$ cat config.mk
export PLATFORM = asap7
export DESIGN_NAME = param_sync_fifo
export DESIGN_NICKNAME = d
export VERILOG_FILES = /design/src/rtl/param_sync_fifo.sv
export SDC_FILE = /design/constraint.sdc
export NUM_CORES = 1
export LEC_CHECK = 0
export ABC_CLOCK_PERIOD_IN_PS = 378
export BUFFER_PORTS_ARGS = -buffer_cell BUFx4_ASAP7_75t_R
export CORE_MARGIN = 1
export CORE_UTILIZATION = 26
export CORNER = TC
export CTS_CLUSTER_SIZE = 8
export DETAILED_ROUTE_END_ITERATION = 16
export PLACE_DENSITY = 0.51
export SLEW_MARGIN = 20
export SYNTH_ARGS = -nofsm -noshare
export SYNTH_HDL_FRONTEND = slang
export SYNTH_SLANG_ARGS = --single-unit
$ cat constraint.sdc
# times in ps, capacitances in fF
create_clock -name clk -period 378 [get_ports clk]
set_clock_uncertainty 5 [all_clocks]
set_input_delay 75.6 -clock clk [delete_from_list [all_inputs] [get_ports clk]]
set_output_delay 75.6 -clock clk [all_outputs]
set_load 5 [all_outputs]
$ cat src/rtl/param_sync_fifo.sv
// rtl/param_sync_fifo.sv - parametrised single-clock FIFO with registered or fall-through read
module param_sync_fifo #(
    parameter int DATA_W    = 8,
    parameter int DEPTH     = 8,
    parameter int AF_THRESH = DEPTH - 2,
    parameter int AE_THRESH = 2,
    parameter int FWFT      = 0
) (
    input  logic                       clk,
    input  logic                       rst,
    input  logic                       write,
    input  logic [DATA_W-1:0]          din,
    input  logic                       read,
    input  logic                       clr_err,
    output logic [DATA_W-1:0]          dout,
    output logic                       dout_valid,
    output logic                       fifo_full,
    output logic                       fifo_empty,
    output logic                       almost_full,
    output logic                       almost_empty,
    output logic [$clog2(DEPTH):0]     level,
    output logic                       overflow,
    output logic                       underflow
);
    localparam int AW = $clog2(DEPTH);
    localparam int LW = AW + 1;

    if (AF_THRESH < 0 || AF_THRESH > DEPTH) begin : g_bad_af
        $error("param_sync_fifo: AF_THRESH out of range 0..DEPTH");
    end
    if (AE_THRESH < 0 || AE_THRESH > DEPTH) begin : g_bad_ae
        $error("param_sync_fifo: AE_THRESH out of range 0..DEPTH");
    end
    if (DEPTH < 2 || (1 << AW) != DEPTH) begin : g_bad_depth
        $error("param_sync_fifo: DEPTH must be a power of two >= 2");
    end

    logic [DATA_W-1:0] mem [DEPTH];
    logic [AW-1:0]     wr_ptr;
    logic [AW-1:0]     rd_ptr;
    logic              wr_acc;
    logic              rd_acc;

    assign fifo_full    = (level == LW'(DEPTH));
    assign fifo_empty   = (level == '0);
    assign almost_full  = (level >= LW'(AF_THRESH));
    assign almost_empty = (level <= LW'(AE_THRESH));

    // Full blocks only the write and empty blocks only the read, so a
    // simultaneous request pair always makes progress on one side.
    assign wr_acc = write & ~fifo_full;
    assign rd_acc = read  & ~fifo_empty;

    always_ff @(posedge clk) begin
        if (wr_acc) begin
            mem[wr_ptr] <= din;
        end
    end

    always_ff @(posedge clk) begin
        if (rst) begin
            wr_ptr <= '0;
            rd_ptr <= '0;
            level  <= '0;
        end else begin
            if (wr_acc) begin
                wr_ptr <= wr_ptr + AW'(1);
            end
            if (rd_acc) begin
                rd_ptr <= rd_ptr + AW'(1);
            end
            case ({wr_acc, rd_acc})
                2'b10:   level <= level + LW'(1);
                2'b01:   level <= level - LW'(1);
                default: level <= level;
            endcase
        end
    end

    // A new error wins over clr_err so no event can be lost in the clearing cycle.
    always_ff @(posedge clk) begin
        if (rst) begin
            overflow  <= 1'b0;
            underflow <= 1'b0;
        end else begin
            if (write & fifo_full) begin
                overflow <= 1'b1;
            end else if (clr_err) begin
                overflow <= 1'b0;
            end
            if (read & fifo_empty) begin
                underflow <= 1'b1;
            end else if (clr_err) begin
                underflow <= 1'b0;
            end
        end
    end

    if (FWFT == 0) begin : g_registered
        logic [DATA_W-1:0] dout_q;
        logic              dout_valid_q;

        always_ff @(posedge clk) begin
            if (rst) begin
                dout_q       <= '0;
                dout_valid_q <= 1'b0;
            end else begin
                dout_valid_q <= rd_acc;
                if (rd_acc) begin
                    dout_q <= mem[rd_ptr];
                end
            end
        end

        assign dout       = dout_q;
        assign dout_valid = dout_valid_q;
    end else begin : g_fall_through
        // Masked while empty so stale or uninitialised memory never reaches dout.
        assign dout       = fifo_empty ? '0 : mem[rd_ptr];
        assign dout_valid = ~fifo_empty;
    end
endmodule

==> results of run 1 <==
[synthesized netlist by cell type, drive strengths merged (2+ instances only)]
library cell	count	area, um2
AND4	13	1.33
OR2	2	0.175
AND2	9	0.787
AO32	8	0.933
DFFHQN	85	24.8
NAND2	35	3.06
OA211	35	4.08
OA21	2	0.204
AND3	5	0.437
AO21	65	5.77
BUF	34	3.70
XNOR2	7	1.15
OAI21	2	0.233
INV	57	2.49
OR3	18	1.57
NOR2	69	6.04
[stage by stage]
stage / hold WS, ps / power (W)
6_report: 31.7 / 0.00106
2_1_floorplan: 58.6 / 0.000825
5_1_grt: 28.5 / 0.00109
3_5_place_dp: 60.4 / 0.000883
3_3_place_gp: 60.0 / 0.000881
4_1_cts: 29.2 / 0.00106
[worst register-to-register path, stage delays in order (launching register included)]
cell	delay, ps
DFFHQNx1	87
AND4x1	57
OR2x2	30
NOR2x1	15
FAx1	31
OR2x2	29
OA33x2	27
XNOR2x1	21
AND2x2	22
[area by class of cell]
type	count	share of cell area, %
multi-input cells	278	42.3
clock buffers	12	2.42
clock inverters	4	1.00
flip-flops and latches	85	38.8
well taps	110	5.02
repair buffers	41	6.59
inverters	57	3.90
[flip-flops by register name, summed over array words and instances (netlist names)]
signal	flops
underflow	1
dout	8
rd_ptr	3
mem	64
dout_valid	1
overflow	1
wr_ptr	3
level	4
[cell families after synthesis]
family	after synthesis
AO/OA/AOI/OAI	116
adder cells (fa/ha/maj)	1
flip-flops	85
buffers and inverters	91
AND/OR/NAND/NOR	154
XOR/XNOR	7
[power breakdown]
part / total, W / switching (W) / internal, W
Combinational: 0.000407 / 0.000193 / 0.000214
Clock: 0.000187 / 0.000103 / 0.0000838
Sequential: 0.000463 / 0.0000617 / 0.000401
[worst paths after layout]
check | start | end | slack (ps)
hold / removal | rst | overflow | 32
hold reg to reg | mem[1][3] | mem[1][3] | 60
setup / recovery | level[1] | level[2] | 45
setup reg to reg | level[1] | level[2] | 45
[per-layer routing]
layer  GRT usage [%]  wire length, um  part of all wire (%)
M6                 0                0                     0
M7                 0                0                     0
M3              9.15              510                    45
M5              1.37               26                   2.3
M2              12.1              512                    45
M4              1.97               76                   6.7
==> summary.md, run 1 <==
| Metric | Value |
|---|---|
| Status | `finished clean` |
| Postcts setup bufs | `0` |
| Endpoints failing setup | `0` |
| FFs w/ async S/R, synth | `0%` |
| Vias in the first global route | `approximately 3500` |
| Max_slew headroom | `between 40% and 50%` |
| Gr usage total | `under 10%` |
| Layout area overhead | `10.2%` |
| Vias/cell | `6.30` |
| Share of cells above drive strength 1 | `between 20 and 25%` |
| TritonRoute pass-1 iters | `3` |
| Xor and xnor area share after synthesis | `1.99%` |
| Crit-path cells | `AND4x1 > OR2x2 > NOR2x1 > FAx1 > OR2x2 > OA33x2 > XNOR2x1 > AND2x2` |
| Complex-gate fraction of the synthesized area | `roughly 20%` |
| Max Fclk | `3010 MHz` |
| Slew @ Worst Pin | `~170 ps` |
| # diodes | `0` |
| CTS Buf Count | `9` |
| Commonest non-fill, non-tap cell in the layout | `DFFHQNx1` |
| Die Ht | `~17 um` |
| Post-synthesis sequential area ratio | `between 40% and 50%` |
| WL final | `1130 um` |
| Commonest non-fill, non-tap cells in the layout | `84 x DFFHQNx1, 69 x NOR2x1, 59 x AO21x1, 57 x INVx1, 40 x BUFx4` |
| Layout fillers | `just under 1000` |
| DP Area | `61.7 um2` |
| Post-route clock period utilization | `about nine tenths` |
| Worst-Skew Late Latency | `about 68 ps` |
| Fin util | `~29%` |
| Critical path's slowest cell | `DFFHQNx1` |
| Hold crit path type | `primary input to flip-flop` |
| Final std cells w/o fill | `~590` |
| Cells on worst reg2reg path | `8` |
| GPL Wtd Cong | `roughly 0.52` |
| Core region area | `about 220 um2` |
| Starting DRT DRC Count | `slightly below 60` |
| Worst setup margin | `around 45 ps` |
| Slew Viols, Final | `0` |
| Hpwl dp | `between 700 and 800 um` |
| CTS tree | `built` |
| #FFs+latches synth | `85` |
| Clk root buf | `BUFx4` |
| Dpl ws | `around 42 ps` |
| Post-CTS Resized | `0` |
| Final hold vios | `0` |
| Startpoint types | `flip-flop` |
| Mapped cell area | `around 58 um2` |
| CTS sink cnt | `85` |
| IR drop worst, VDD | `between 6 and 7 mV` |
| Post-DR wirelength/cell | `1.92 um` |
| Pwr dens | `16500 mW/mm2` |
| Req. time, crit path | `roughly 430 ps` |
| Htree depth | `3` |
| Kind of critical path | `flip-flop to flip-flop` |
| Nets | `just under 500` |
| Design Area, Final | `roughly 64 um2` |
| Final ANT Viol Nets | `0` |
| CP top delay family | `simple AND/OR/NAND/NOR gates` |
| Grt total ovfl | `0` |
| Synthesized instance count | `454` |
| Synth Area per Inst | `0.128 um2` |
| P_leak | `54.1 nW` |
| Predominant post-synthesis flop cell | `DFFHQNx1` |
| Largest family of logic cells by synthesized area | `simple AND/OR/NAND/NOR gates` |
| CTS Buffer Depth | `2` |
| Max incr delay on CP | `87 ps` |
| FF+latch area | `approximately 25 um2` |
| Crit Path Max Fanout | `7` |
| Port-buffer cells | `31` |
| CP dominant cell by count | `OR2x2` |
| Max_cap viols | `0` |
| Global-route wire length before repair | `1790 um` |
| Setup TNS | `0 ps` |
| Ys Warns | `1` |
| Via count | `~3700` |
| Placed Cells | `571` |
| Site Rows | `55` |
| Simple-Gate Fraction of Synth Area | `between 20% and 30%` |
| Count of cell types in the netlist | `30` |
| Drt drc | `0` |
| Min Tclk post-route | `around 330 ps` |
| Hold buffers post-CTS | `0` |
| Clk slew on worst S/H paths | `around 27 ps` |
| Horiz. Die Dim | `16.9 um` |
| CP Depth | `8` |
| Die ar. | `287 um2` |
| Critical Path AT | `385 ps` |
| Footprint of the multi-input gates | `27.0 um2` |
| Starting Density | `26.2%` |
| Synthesized Nets | `roughly 470` |
| Worst setup EP type | `flip-flop` |
| Largest net degree at the start of global routing | `68` |
| Hold depth | `2` |
| RSZ-0062 raised after global routing | `no` |
| Adder-Cell Fraction of Synth Area | `0.352%` |
| I/O pin count | `32` |
| Bufs and invs on worst path | `0` |
Power figures use the tool's default switching activity.
==> run 2, diff against run 1 <==
--- a/config.mk
+++ b/config.mk
@@ -7,12 +7,15 @@
 export LEC_CHECK = 0
 export ABC_CLOCK_PERIOD_IN_PS = 378
 export BUFFER_PORTS_ARGS = -buffer_cell BUFx4_ASAP7_75t_R
+export CELL_PAD_IN_SITES_DETAIL_PLACEMENT = 1
+export CELL_PAD_IN_SITES_GLOBAL_PLACEMENT = 2
 export CORE_MARGIN = 1
 export CORE_UTILIZATION = 26
 export CORNER = TC
 export CTS_CLUSTER_SIZE = 8
 export DETAILED_ROUTE_END_ITERATION = 16
-export PLACE_DENSITY = 0.51
+export HOLD_SLACK_MARGIN = 2.0
+export PLACE_DENSITY = 0.66
 export SLEW_MARGIN = 20
 export SYNTH_ARGS = -nofsm -noshare
 export SYNTH_HDL_FRONTEND = slang
==> run 2 against run 1 <==
- utilization is essentially flat
- worst hold slack gained 2.2 ps
- first-iteration DRC count shrank 27%
- flip-flop and latch count is the same
- routed wire length grew 12%
- global-route usage grew 0.54 points
- sequential power grew 2%
- sequential share of layout area grew 0.053 points
- critical path depth is the same
- die area is the same
- combinational power is essentially flat
- non-clock buffer count grew 3
- critical path type unchanged
- critical endpoint unchanged
==> summary.md, run 2 (synthesis results as in run 1) <==
| Metric | Value |
|---|---|
| CP dominant cell by count | `OR2x2` |
| CTS Buf Count | `9` |
| Site Rows | `55` |
| Critical path's slowest cell | `DFFHQNx1` |
| P_leak | `roughly 54 nW` |
| Starting DRT DRC Count | `between 40 and 50` |
| Slew Viols, Final | `0` |
| Max_slew headroom | `between 50% and 60%` |
| Setup TNS | `0 ps` |
| Endpoints failing setup | `0` |
| CTS tree | `built` |
| Gr usage total | `about 5.5%` |
| Final std cells w/o fill | `roughly 600` |
| Grt total ovfl | `0` |
| Commonest non-fill, non-tap cells in the layout | `84 x DFFHQNx1, 69 x NOR2x1, 59 x AO21x1, 57 x INVx1, 40 x BUFx4` |
| Max FFs per register | `64` |
| Min Tclk post-route | `~340 ps` |
| RSZ-0062 raised after global routing | `no` |
| Via count | `around 3700` |
| Die Ht | `approximately 17 um` |
| Status | `finished clean` |
| CTS sink cnt | `85` |
| Post-CTS Resized | `0` |
| Placed Cells | `about 570` |
| Commonest non-fill, non-tap cell in the layout | `DFFHQNx1` |
| Nets | `around 490` |
| TritonRoute pass-1 iters | `4` |
| Postcts setup bufs | `0` |
| Die ar. | `~290 um2` |
| Kind of critical path | `flip-flop to flip-flop` |
| Pwr dens | `around 16000 mW/mm2` |
| Final ANT Viol Nets | `0` |
| Vias/cell | `around 6.3` |
| # diodes | `0` |
| Max_cap viols | `0` |
| Clk root buf | `BUFx4` |
| Htree depth | `3` |
| IR drop worst, VDD | `between 3 and 4 mV` |
| Largest register by flop count | `mem` |
| Global-route wire length before repair | `between 1500 and 2000 um` |
| Critical Path AT | `approximately 400 ps` |
| Hpwl dp | `862 um` |
| Core region area | `between 200 and 250 um2` |
| Max incr delay on CP | `between 80 and 90 ps` |
| Crit Path Max Fanout | `7` |
| I/O pin count | `32` |
| Hold crit path type | `primary input to flip-flop` |
| CTS Buffer Depth | `2` |
| WL final | `about 1300 um` |
| Worst-Skew Late Latency | `around 65 ps` |
| Port-buffer cells | `31` |
| Layout fillers | `1170` |
| Slew @ Worst Pin | `148 ps` |
| Startpoint types | `flip-flop` |
| Post-DR wirelength/cell | `between 2 and 2.5 um` |
| Post-route clock period utilization | `about nine tenths` |
| Horiz. Die Dim | `between 15 and 20 um` |
| Final hold vios | `0` |
| Worst setup EP type | `flip-flop` |
| GPL Wtd Cong | `slightly above 0.5` |
| FF+latch area | `24.8 um2` |
| Clk slew on worst S/H paths | `26 ps` |
| Largest net degree at the start of global routing | `21` |
| Max Fclk | `between 2000 and 3000 MHz` |
| Footprint of the multi-input gates | `approximately 27 um2` |
| Starting Density | `a little over a quarter` |
| Req. time, crit path | `~430 ps` |
| Layout area overhead | `10.1%` |
| Hold buffers post-CTS | `0` |
| Vias in the first global route | `3690` |
| Crit-path cells | `AND4x1 > OR2x2 > NOR2x1 > FAx1 > OR2x2 > OA33x2 > XNOR2x1 > AND2x2` |
| Drt drc | `0` |
| Share of cells above drive strength 1 | `approximately 25%` |
[run 2: cell types whose count changed in the layout (fill, tap and decap cells not counted), sizes merged]
cell     before  now
BUF          53   58
CKINVDC       1    0
INV          60   59
[run 2: area by class of cell]
type | instances | area share, %
clock buffer | 14 | 2.56
clock inverter | 2 | 0.228
inverter | 57 | 3.91
multi-input combinational | 278 | 42.3
sequential | 85 | 38.8
tap | 110 | 5.02
timing repair buffer | 44 | 7.10
[run 2: routing by layer]
| metal | global-route usage, % | up-vias | wire length, um |
|---|---|---|---|
| M1 | - | 1538 | - |
| M2 | 13.2 | 2069 | 577 |
| M3 | 10.4 | 101 | 575 |
| M4 | 1.07 | 21 | 55 |
| M5 | 2.46 | 2 | 52 |
| M6 | 0 | 0 | 0 |
| M7 | 0 | - | 0 |
[run 2: final timing paths]
kind              depth (start not counted)  startpoint  slack [ps]        end
hold / removal                            2         rst          34   overflow
setup / recovery                          8    level[1]          41   level[2]
setup reg to reg                          8    level[1]          41   level[2]
hold reg to reg                           2   mem[1][0]          60  mem[1][0]
[run 2: worst max-delay path, delay by kind of cell (launching register included)]
family / cells / cell delay, ps
compound gates: 1 / 27
xor+xnor: 1 / 22
fa+ha+maj: 1 / 31
flops: 1 / 87
simple gates: 5 / 155
[run 2: through the flow]
| stage | hold WS, ps | util, % | setup slack, ps | total power (W) | instance area, um2 |
|---|---|---|---|---|---|
| global route | 29.1 | 28.8 | 31.0 | 0.00109 | 63.8 |
| detailed placement | 60.2 | 28.0 | 38.1 | 0.000895 | 62.1 |
| finish | 34.0 | 28.8 | 40.5 | 0.00105 | 63.8 |
| CTS | 32.3 | 28.8 | 41.6 | 0.00106 | 63.8 |
| floorplan | 58.6 | - | 24.7 | 0.000825 | 58.0 |
| global placement | 60.0 | 28.0 | 47.2 | 0.000891 | 62.1 |
[run 2: where the power goes]
group	internal, W	switching (W)
combinational	0.000220	0.000187
sequential	0.000401	0.0000732
clock	0.0000793	0.0000912
total	0.000701	0.000351
